$ cat src/rtl/dcache_direct_wb.sv
// Direct-mapped, write-back, write-allocate data cache.
// Single-cycle hits; stalls the core across victim write-back and line fill.
`timescale 1ns/1ps
module dcache_direct_wb #(
  parameter int INDEX_W = 3,
  parameter int TAG_W   = 25
) (
  input  logic         clk,
  input  logic         rst_n,
  input  logic         proc_read,
  input  logic         proc_write,
  input  logic [29:0]  proc_addr,
  input  logic [31:0]  proc_wdata,
  output logic         proc_stall,
  output logic [31:0]  proc_rdata,
  output logic         mem_read,
  output logic         mem_write,
  output logic [27:0]  mem_addr,
  output logic [127:0] mem_wdata,
  input  logic [127:0] mem_rdata,
  input  logic         mem_ready
);
  localparam int LINES = 2**INDEX_W;

  typedef enum logic [1:0] {
    IDLE,
    WRITEBACK,
    ALLOCATE
  } state_t;

  state_t state_q, state_d;

  logic [LINES-1:0] valid_q;
  logic [LINES-1:0] dirty_q;
  logic [TAG_W-1:0] tag_q  [LINES];
  logic [127:0]     data_q [LINES];

  logic [1:0]         off;
  logic [6:0]         off_bit;
  logic [INDEX_W-1:0] idx;
  logic [TAG_W-1:0]   tag;
  logic [127:0]       line;
  logic [127:0]       line_wr;
  logic               req;
  logic               hit;
  logic               wr_hit;
  logic               wb_done;
  logic               fill;

  assign off     = proc_addr[1:0];
  assign off_bit = {off, 5'b0};
  assign idx     = proc_addr[INDEX_W+1:2];
  assign tag     = proc_addr[29:INDEX_W+2];
  assign line    = data_q[idx];
  assign req     = proc_read | proc_write;
  assign hit     = valid_q[idx] & (tag_q[idx] == tag);
  assign wb_done = (state_q == WRITEBACK) & mem_ready;
  assign fill    = (state_q == ALLOCATE) & mem_ready;

  always_comb begin
    line_wr = line;
    line_wr[off_bit +: 32] = proc_wdata;
  end

  always_comb begin
    state_d    = state_q;
    proc_stall = 1'b0;
    proc_rdata = '0;
    mem_read   = 1'b0;
    mem_write  = 1'b0;
    mem_addr   = '0;
    mem_wdata  = '0;
    wr_hit     = 1'b0;
    unique case (state_q)
      IDLE: begin
        if (req && hit) begin
          wr_hit = proc_write;
          if (!proc_write) proc_rdata = line[off_bit +: 32];
        end else if (req) begin
          proc_stall = 1'b1;
          state_d = (valid_q[idx] & dirty_q[idx]) ? WRITEBACK : ALLOCATE;
        end
      end
      WRITEBACK: begin
        proc_stall = 1'b1;
        mem_write  = 1'b1;
        mem_addr   = {tag_q[idx], idx};
        mem_wdata  = line;
        if (mem_ready) state_d = ALLOCATE;
      end
      ALLOCATE: begin
        proc_stall = 1'b1;
        mem_read   = 1'b1;
        mem_addr   = proc_addr[29:2];
        if (mem_ready) state_d = IDLE;
      end
      default: state_d = IDLE;
    endcase
    // Core sees a quiet cache for the whole reset window, even mid-request.
    if (!rst_n) begin
      proc_stall = 1'b0;
      proc_rdata = '0;
    end
  end

  always_ff @(posedge clk or negedge rst_n) begin
    if (!rst_n) begin
      state_q <= IDLE;
      valid_q <= '0;
      dirty_q <= '0;
    end else begin
      state_q <= state_d;
      if (wr_hit) dirty_q[idx] <= 1'b1;
      if (wb_done) dirty_q[idx] <= 1'b0;
      if (fill) begin
        valid_q[idx] <= 1'b1;
        dirty_q[idx] <= 1'b0;
      end
    end
  end

  always_ff @(posedge clk) begin
    if (fill) begin
      data_q[idx] <= mem_rdata;
      tag_q[idx]  <= tag;
    end else if (wr_hit) begin
      data_q[idx] <= line_wr;
    end
  end

endmodule
$ cat config.mk
export PLATFORM = ihp-sg13g2
export DESIGN_NAME = dcache_direct_wb
export DESIGN_NICKNAME = d
export VERILOG_FILES = /design/src/rtl/dcache_direct_wb.sv
export SDC_FILE = /design/constraint.sdc
export NUM_CORES = 1
export LEC_CHECK = 0
export ABC_AREA = 1
export BUFFER_PORTS_ARGS = -buffer_cell sg13g2_buf_2
export CORE_ASPECT_RATIO = 1.75
export CORE_MARGIN = 20
export CORE_UTILIZATION = 59
export DETAILED_ROUTE_END_ITERATION = 8
export PLACE_DENSITY = 0.85
export RECOVER_POWER = 25
export SETUP_SLACK_MARGIN = 0.05
export SYNTH_ARGS = -nofsm -noshare
export SYNTH_HDL_FRONTEND = slang
export SYNTH_SLANG_ARGS = --single-unit
$ cat constraint.sdc
create_clock -name clk -period 2.3 [get_ports clk]
set_input_delay 0.23 -clock clk [delete_from_list [all_inputs] [get_ports clk]]
set_output_delay 0.23 -clock clk [all_outputs]
set_load 0.02 [all_outputs]
Word level (Yosys, flattened, before mapping)
Memories as Yosys holds them, arrays and structs flattened. Cells that the tools add are included.

Flip-flop bits (word level): 18. RAM bits: 1224. Input port bits: 195. Output and inout port bits: 191. Logic and storage cells: 70. Memories kept: 2.

Memory list: data_q (words 8, bits a word 128, read ports 1, clocked after memory_dff 0, write ports 1, line 36) `logic [127:0] data_q [LINES];`; tag_q (words 8, bits a word 25, read ports 1, clocked after memory_dff 0, write ports 1, line 35) `logic [TAG_W-1:0] tag_q [LINES];`.

Add/subtract/negate cells: 1. $lt $le $gt $ge: 2. Eq/ne operators: 7. Shift operators: 3. Muxes and demuxes: 36. Bitwise gates (word level): 11. Reductions and logical operators: 5.

Operators with widths (number): two-way mux 128 bit (2); bitwise mux 128 bit (1); two-way mux 32 bit (4); variable shift 32 x 9 -> 128 bit, first input constant (1); indexed part select 128 x 8 -> 32 bit (1); indexed part select 32 x 9 -> 128 bit (1); one-hot mux 28 bit (2 select lines) (1); == test 25 bit (1); two-way mux 8 bit (3); AND 8 bit (2); bitwise OR 8 bit (2); two-way mux 1 bit (15); two-way mux 2 bit (5); negator 7 -> 9 bit (1); != test 2 bit, second input constant (4); NOT 8 bit (1); binary-select mux 1 bit (select 3 bit) (2); one-hot mux 2 bit (3 select lines) (1); AND 1 bit (4); less-than comparator 3 x 4 -> 1 bit, second input constant (1); AND reduction 4 bit (1); demux 1 bit (select 3 bit) (1); >= comparator 3 x 1 -> 1 bit, second input constant (1); == test 2 x 1 -> 1 bit, second input constant (1); other kinds (6) (8).

Depth between registers and ports, before layout
Gate-level depths: netlist (run 1).

Depth in word-level cells: 11. Gate-level depth with buffers: 26. Depth with buffers taken out: 17.

Least setup slack after synthesis (run 1)
OpenSTA, ideal clock, no wires.

Path type: in2out. Start: input port proc_addr[2]. End: output port proc_rdata[10]. Arrival time: 1.726 ns. Data required time: 2.070 ns. Slack: 0.344 ns. Stages on the path: 21. Path buffers: 8. Cells stage by stage: buf_16 -> inv_8 -> buf_16 -> nor2_2 -> buf_8 -> buf_16 -> nand2_2 -> nand2_1 -> nor2_2 -> nand2_2 -> nand2_1 -> nand2_1 -> nor2_1 -> nand2_1 -> nor3_2 -> buf_8 -> buf_8 -> nand3_1 -> buf_2 -> buf_4 -> a21oi_1.

Cells in the longest elaborated chain, start to end: 7. Elaborated cells between the ends (all ways): 12. Those cells by class: 1 x eq/ne; 1 x shift; 6 x mux; 1 x bitwise; 1 x reduce/logical; 2 x memory.

Ends and longest elaborated chain: start: declaration (line 12) `input logic [29:0] proc_addr,`; branches (longest 4 deep; another with memory (8 x 128 bit)); two-way mux 32 bit * (line 76) `if (req && hit) begin`; two-way mux 32 bit * (line 74) `unique case (state_q)`; two-way mux 32 bit * (line 100) `if (!rst_n) begin`; end: declaration (line 15) `output logic [31:0] proc_rdata,`.

Mark *: on every way between the ends. The select of a mux whose other input is x is not followed.

Worst setup path in the final report (run 1)
Start: input port proc_addr[4]. End: output port proc_rdata[11].

The elaborated chain is that of the path after synthesis.

==> flow_metrics.tcl, run 1 <==
set metrics [dict create \
    status "complete, but fails checks" \
    violations "max-fanout violations, negative setup slack" \
    relSlewSlack_pct 80.70 \
    via_count 75820 \
    finalWorstSetupSlack_ns -0.3552 \
    grt_pass1_wl_microns 585000 \
    synth.distinct_cells 29 \
    endpoint_kind "primary output" \
    p_switching_mw 21.74 \
    grt_start_max_net_pins 17 \
    cpPeakStageDelay_ns 0.23 \
    cts_buffers 205 \
    clk_latency_ns 0.44 \
    synth_cells 8190 \
    avgSynthCellArea_sq_um 15.95 \
    drv_fanout 1 \
    switching_share_pct 25.57 \
    crit_top_cell "buf_8" \
    ys_warn_count 1 \
    finalSetupViolCount 741 \
    p_comb_share_pct 20.6 \
    worst_pin_slew_ns 0.4840 \
    core_sq_um 218900 \
    synth_area_sq_um 130600 \
    drv_slew 0 \
    fp.dieW_microns 395.7 \
    ioPinCount 386 \
    required_ns 2.07 \
    crit_slowest_cell "nand3_1" \
    power_frac_seq_pct 55.4 \
    port_buffers 385 \
    htree_levels 5 \
    hold_violations 0 \
    rsz0062_at_grt "true" \
    overflow 0 \
    track_usage_pct 19.85 \
    fin_nets 11150 \
    rows 163 \
    crit_fanout 8 \
    ir_drop_v 0.01943 \
    power_frac_clock_pct 24.0 \
    yosysSeqAreaShare_pct 46.59 \
    drc 0 \
    drt_first_pass_iters 5 \
    drt_first_iter_violations 9840 \
    path_clk_slew_ns 0.02 \
    cts_tree "built" \
    grt_pass1_vias 68510 \
    synth.largest_area_cell "dfrbpq_1" \
    cts_root_buffer "buf_16" \
    final_cells 10960 \
    synthFlopType "dfrbpq_1" \
    antenna_found_initial 0 \
    layout_commonest_cell "nand2_2" \
    area_growth_pct 25.64 \
    post_drt_wl_per_cell_microns 38.81 \
    layout-drive-gt1-share_pct 30.72 \
    hold_ws_ns 0.1355 \
    period_share_pct 115.4 \
    path_depth 22 \
    crit_type "primary input to primary output" \
    synth_top_area_share_pct 46.59 \
    mostFrequentLayoutCells "1,773 x nand2_2, 1,288 x nand2_1, 1,244 x nand3_1, 1,236 x dfrbpq_1, 1,224 x tiehi" \
    power_density_nw_per_um2 518.1 \
    cts_num_sinks 1242 \
    synth_seq_cells 1242 \
    power.leakage_nw 5128 \
    fp.dieArea_sq_um 262100 \
    viasPerCell 6.917 \
    place_ws_ns -0.6855 \
    routed_wl_microns 425400 \
    crit_chain "buf_4 > nand2_2 > nor2_2 > buf_2 > buf_8 > buf_8 > nand2_1 > nand2_1 > nor2_1 > buf_1 > nand2_2 > nor2_2 > buf_1 > nor3_1 > nand4_1 > nor2_2 > nand3_1 > buf_8 > buf_8 > buf_4 > a21oi_1 > buf_2" \
    gp_congestion 0.6509 \
    clock.fmax_ghz 0.3766 \
    taps 0 \
    yosys-top-cells-area "dfrbpq_1 47%, nand2_2 14%, nand3_1 8.6%" \
    antenna_left 0 \
    min_path_cells 6 \
    finClkSkew_ns 0.02738 \
    hp-class "primary input to register" \
    fin_crit_ns 2.655 \
    path_delay_family "buffers and inverters" \
    crit_arrival_ns 2.43 \
    antenna_cells 0 \
    internal-power_mw 63.29 \
    cts_buffer_depth 4 \
    start_util_pct 59.69 \
    placed_cells 10700 \
    cap_violations 0 \
    reg2regPathDepth 12 \
    worst-path-buf-inv 10 \
    post-dp-hpwl_microns 313100 \
    critPathLaunchType "primary input" \
    die_y_microns 662.5 \
]
[registers in the layout (all words and copies together), names as in the netlist]
register / count
data_q: 1024
tag_q: 200
dirty_q: 8
valid_q: 8
state_q: 2
[synth_stat cells, types with 4 or more instances]
cell type and instances:
and2_1 257, nand2_1 1348, buf_2 137, a21oi_1 174
nor2_2 61, nand3_1 1244, nor2_1 255, a22oi_1 581
buf_16 91, buf_8 176, buf_4 113, nand2b_1 8
buf_1 317, nand2_2 1713, dfrbpq_1 1242, nor3_1 4
nor3_2 7, o21ai_1 271, inv_1 172
[cells by family (layout without fill, tap and decap cells)]
logic type	Yosys count	in the layout	synth area share, %
buffers and inverters	1011	2560	11.07
and+or+nand+nor	4903	4903	34.34
xor gates and xnor gates	3	3	0.03334
other	1	1224	0.005557
AOI/OAI and AO/OA	1030	1030	7.960
DFF	1242	1242	46.59
[final timing paths]
kind,from,endpoint,slack (ns)
max,proc_addr[4],proc_rdata[11],-0.36
min,mem_rdata[29],data_q[6][29],0.14
max reg2reg,state_q[1],data_q[0][50],-0.10
min reg2reg,tag_q[5][24],tag_q[5][24],0.29
max in group asynchronous,rst_n,dirty_q[7],1.45
min in group asynchronous,rst_n,state_q[0],0.29
[layer usage]
| layer | vias to the layer above | GRT usage (%) | part of all wire [%] | wire length (microns) |
|---|---|---|---|---|
| Metal4 | 418 | 6.543 | 18 | 78250 |
| Metal3 | 7994 | 27.47 | 38 | 162100 |
| Metal2 | 35060 | 47.18 | 42 | 180100 |
| Metal5 | - | 0.4350 | 1.2 | 4930 |
| Metal1 | 32350 | - | - | - |
[power by group through the flow]
stage | combinational, mW | sequential (mW) | clock (mW)
global route | 18.7 | 47.5 | 21.0
global placement | 15.3 | 46.4 | 0
floorplan | 10.3 | 45.1 | 0
detailed placement | 16.0 | 46.8 | 0
finish | 17.5 | 47.1 | 20.4
CTS | 16.7 | 46.8 | 20.1
[tightest hold or removal path, delay by kind of cell]
kind / cells / cell delay (ns)
buffers and inverters: 2 / 0.16
and+or+nand+nor: 4 / 0.15
[area by class of cell]
cell class              instances  area (sq um)
repair buffers               2173         28110
inverters                     177         997.9
fillers                      8033         54730
tie cells                    1224          8883
multi-input cells            5936         55750
clock buffers                 210          9526
flip-flops and latches       1242         60860
[stage by stage]
stage / TNS (ns) / power, mW / instance area (sq um) / util, %
finish: -46.23 / 85.03 / 164100 / 74.99
global route: -117.16 / 87.11 / 164100 / 74.99
CTS: -11.91 / 83.58 / 162600 / 74.29
detailed placement: -382.36 / 62.83 / 152300 / 69.60
global placement: -340.85 / 61.71 / 152300 / 69.59
floorplan: 0 / 55.48 / 139500 / -
[repair_timing]
| item | in CTS | in global routing |
|---|---|---|
| gates cloned | 0 | 0 |
| hold endpoints to repair | 3 | 0 |
| setup buffers | 13 | 39 |
| hold buffers | 3 | 0 |
| pin swaps | 15 | 43 |
| endpoints found under the setup margin | 213 | 940 |
| gates resized for setup | 126 | 225 |
(Power assumes the default switching activity.)
==> run 2, diff against run 1 <==
--- a/config.mk
+++ b/config.mk
@@ -7,11 +7,13 @@
 export LEC_CHECK = 0
 export ABC_AREA = 1
 export BUFFER_PORTS_ARGS = -buffer_cell sg13g2_buf_2
+export CELL_PAD_IN_SITES_DETAIL_PLACEMENT = 0
+export CELL_PAD_IN_SITES_GLOBAL_PLACEMENT = 1
 export CORE_ASPECT_RATIO = 1.75
 export CORE_MARGIN = 20
-export CORE_UTILIZATION = 59
+export CORE_UTILIZATION = 50
 export DETAILED_ROUTE_END_ITERATION = 8
-export PLACE_DENSITY = 0.85
+export PLACE_DENSITY = 0.88
 export RECOVER_POWER = 25
 export SETUP_SLACK_MARGIN = 0.05
 export SYNTH_ARGS = -nofsm -noshare
==> run 2 against run 1 <==
Sequential power shrank 1%. Largest power group unchanged. The run still ends with max-fanout violations, negative setup slack unresolved. Utilization fell by 11 points. Critical path depth decreased by 2. Non-clock buffer count rose by 181. Setup slack improved by 0.090 ns. Largest cell class unchanged. Routed wire length shrank 4.9%. Die area up 16%.
==> flow_metrics.tcl, run 2 (synthesis results as in run 1) <==
set metrics [dict create \
    area_growth_pct 28.15 \
    cap_violations 0 \
    clk_latency_ns 0.45 \
    cts_root_buffer "buf_16" \
    hp-start "mem_rdata[116]" \
    crit_type "primary input to primary output" \
    top_register "data_q" \
    crit_slowest_cell "nand3_1" \
    hp-class "primary input to register" \
    cts_num_sinks 1242 \
    ioPinCount 386 \
    finalSetupViolCount 33 \
    drt_first_iter_violations 6289 \
    rsz0062_at_grt "true" \
    crit_arrival_ns 2.34 \
    rows 178 \
    finClkSkew_ns 0.02709 \
    crit_top_cell "nor2_2" \
    cts_buffers 205 \
    total_power_mw 84.29 \
    antenna_left 0 \
    antenna_found_initial 0 \
    grt_pass1_vias 66750 \
    post_drt_wl_per_cell_microns 36.30 \
    status "complete, but fails checks" \
    relSlewSlack_pct 85.34 \
    cpPeakStageDelay_ns 0.17 \
    rrSetupSlack_ns 0.10 \
    power_density_nw_per_um2 503.5 \
    critPathLaunchType "primary input" \
    viasPerCell 6.293 \
    seqCellArea_sq_um 60860 \
    reg2reg_to "data_q[1][121]" \
    routed_wl_microns 404500 \
    fin_nets 11340 \
    hold_ws_ns 0.1497 \
    grt_start_max_net_pins 17 \
    period_share_pct 111.5 \
    n_fill_cell 12790 \
    clock.fmax_ghz 0.3898 \
    power.leakage_nw 7183 \
    worst-path-buf-inv 8 \
    drt_first_pass_iters 5 \
    r2r-start "tag_q[0][7]" \
    reg2regPathDepth 23 \
    path_delay_family "simple AND/OR/NAND/NOR gates" \
    htree_levels 5 \
    drv_fanout 1 \
    core_sq_um 259700 \
    overflow 0 \
    largest_reg_flops 1024 \
    violations "max-fanout violations, negative setup slack" \
    finalSetupTns_ns -7.769 \
    drc 0 \
    start_util_pct 50.31 \
    required_ns 2.07 \
    grt_pass1_wl_microns 565900 \
    finalWorstSetupSlack_ns -0.2654 \
    finalInstanceArea_sq_um 167400 \
    layout-drive-gt1-share_pct 32.15 \
    crit_fanout 8 \
    holdPathEnd "data_q[2][116]" \
    post-dp-hpwl_microns 321400 \
    fp.dieArea_sq_um 305400 \
    cts_tree "built" \
    gp_congestion 0.6260 \
    reg_top3 "data_q (1024), tag_q (200)" \
    hold_violations 0 \
    dpl_cell_area_sq_um 153300 \
    path_clk_slew_ns 0.03 \
    crit_chain "buf_4 > nand2_2 > nor2_2 > buf_4 > buf_4 > nand2_1 > nand2_2 > nor2_2 > nand2_2 > buf_1 > nor2_2 > buf_1 > nor3_2 > nand4_1 > nor2_2 > nand3_1 > buf_8 > buf_16 > a21oi_1 > buf_2" \
    drv_slew 0 \
    min_path_cells 6 \
    antenna_cells 0 \
    die_y_microns 716.2 \
    mostFrequentLayoutCells "1,807 x nand2_2, 1,254 x nand2_1, 1,244 x nand3_1, 1,235 x dfrbpq_1, 1,224 x tiehi" \
    fp.dieW_microns 426.4 \
    wl_metal2_microns 187900 \
    cts_buffer_depth 4 \
    multi_input_area_sq_um 55890 \
    fin_crit_ns 2.565 \
    route.metal4.wl_microns 44810 \
    ir_drop_v 0.03568 \
    place_ws_ns -0.6575 \
    taps 0 \
    worst_pin_slew_ns 0.3676 \
    layout_commonest_cell "nand2_2" \
    endpoint_kind "primary output" \
    via_count 70120 \
    port_buffers 385 \
    wl_metal3_microns 169200 \
    track_usage_pct 16.52 \
    crit_start "proc_addr[4]" \
]
[run 2: changes by cell type in the layout (fill, tap and decap cells not counted), moves of 7 or more]
cell | previous run | this run
buf_1 | 912 | 897
dlygate4sd3_1 | 3 | 26
buf_8 | 366 | 455
buf_2 | 598 | 642
buf_16 | 311 | 304
buf_4 | 193 | 240
nand2_1 | 1288 | 1254
nand2_2 | 1773 | 1807
[run 2: through the flow]
step	utilization [%]	std cells
after floorplan	-	9413
after global placement	59.03	10780
after detailed placement	59.04	10790
after CTS	63.41	11060
after global routing	64.47	11140
final	64.47	11140
[run 2: area by class of cell]
cell class | count | area share, %
Clock buffer | 210 | 5.690
Timing Repair Buffer | 2354 | 18.66
Tie cell | 1224 | 5.307
Inverter | 177 | 0.6015
Sequential cell | 1242 | 36.35
Multi-Input combinational cell | 5936 | 33.39
[run 2: routing by layer]
layer / part of all wire, % / track usage (%) / vias to the layer above
Metal5: 0.64 / 0.2106 / -
Metal4: 11 / 2.894 / 143
Metal3: 42 / 25.04 / 4368
Metal2: 46 / 39.57 / 32900
Metal1: - / - / 32710
[run 2: how the worst max path moves through the flow]
stage	cells after the start	slack, ns	endpoint
2_1_floorplan	21	0.34	proc_rdata[10]
3_3_place_gp	24	-0.48	data_q[3][62]
3_5_place_dp	24	-0.66	data_q[2][46]
4_1_cts	17	-0.22	proc_rdata[22]
5_1_grt	18	-0.45	proc_rdata[6]
6_report	20	-0.27	proc_rdata[23]
[run 2: worst reg2reg max path, stage by stage, from the launching register on]
cell and delay [ns]:
dfrbpq_2 0.18, nand2_2 0.04, nand2_2 0.06, nor2_2 0.08
buf_2 0.10, buf_1 0.07, buf_1 0.07, a21oi_1 0.12
nor2_2 0.09, nand2_1 0.07, nor2_2 0.06, nand2_2 0.06
nor2_2 0.09, buf_8 0.10, buf_2 0.08, nand3_1 0.13
buf_4 0.12, nand2_2 0.05, buf_8 0.14, buf_8 0.09
buf_16 0.07, buf_8 0.09, nand2_2 0.06, nand2_2 0.03
[run 2: report_power, final]
group	switching (mW)	internal, mW
sequential	3.89	42.8
combinational	9.75	7.59
clock	7.01	13.3
total	20.6	63.6
[run 2: what timing repair did]
action,in CTS,in global routing
setup buffers,58,66
setup endpoints to repair,200,1045
hold buffers,1,25
pin swaps,48,39
gates resized for setup,244,270
hold endpoints to repair,3,110
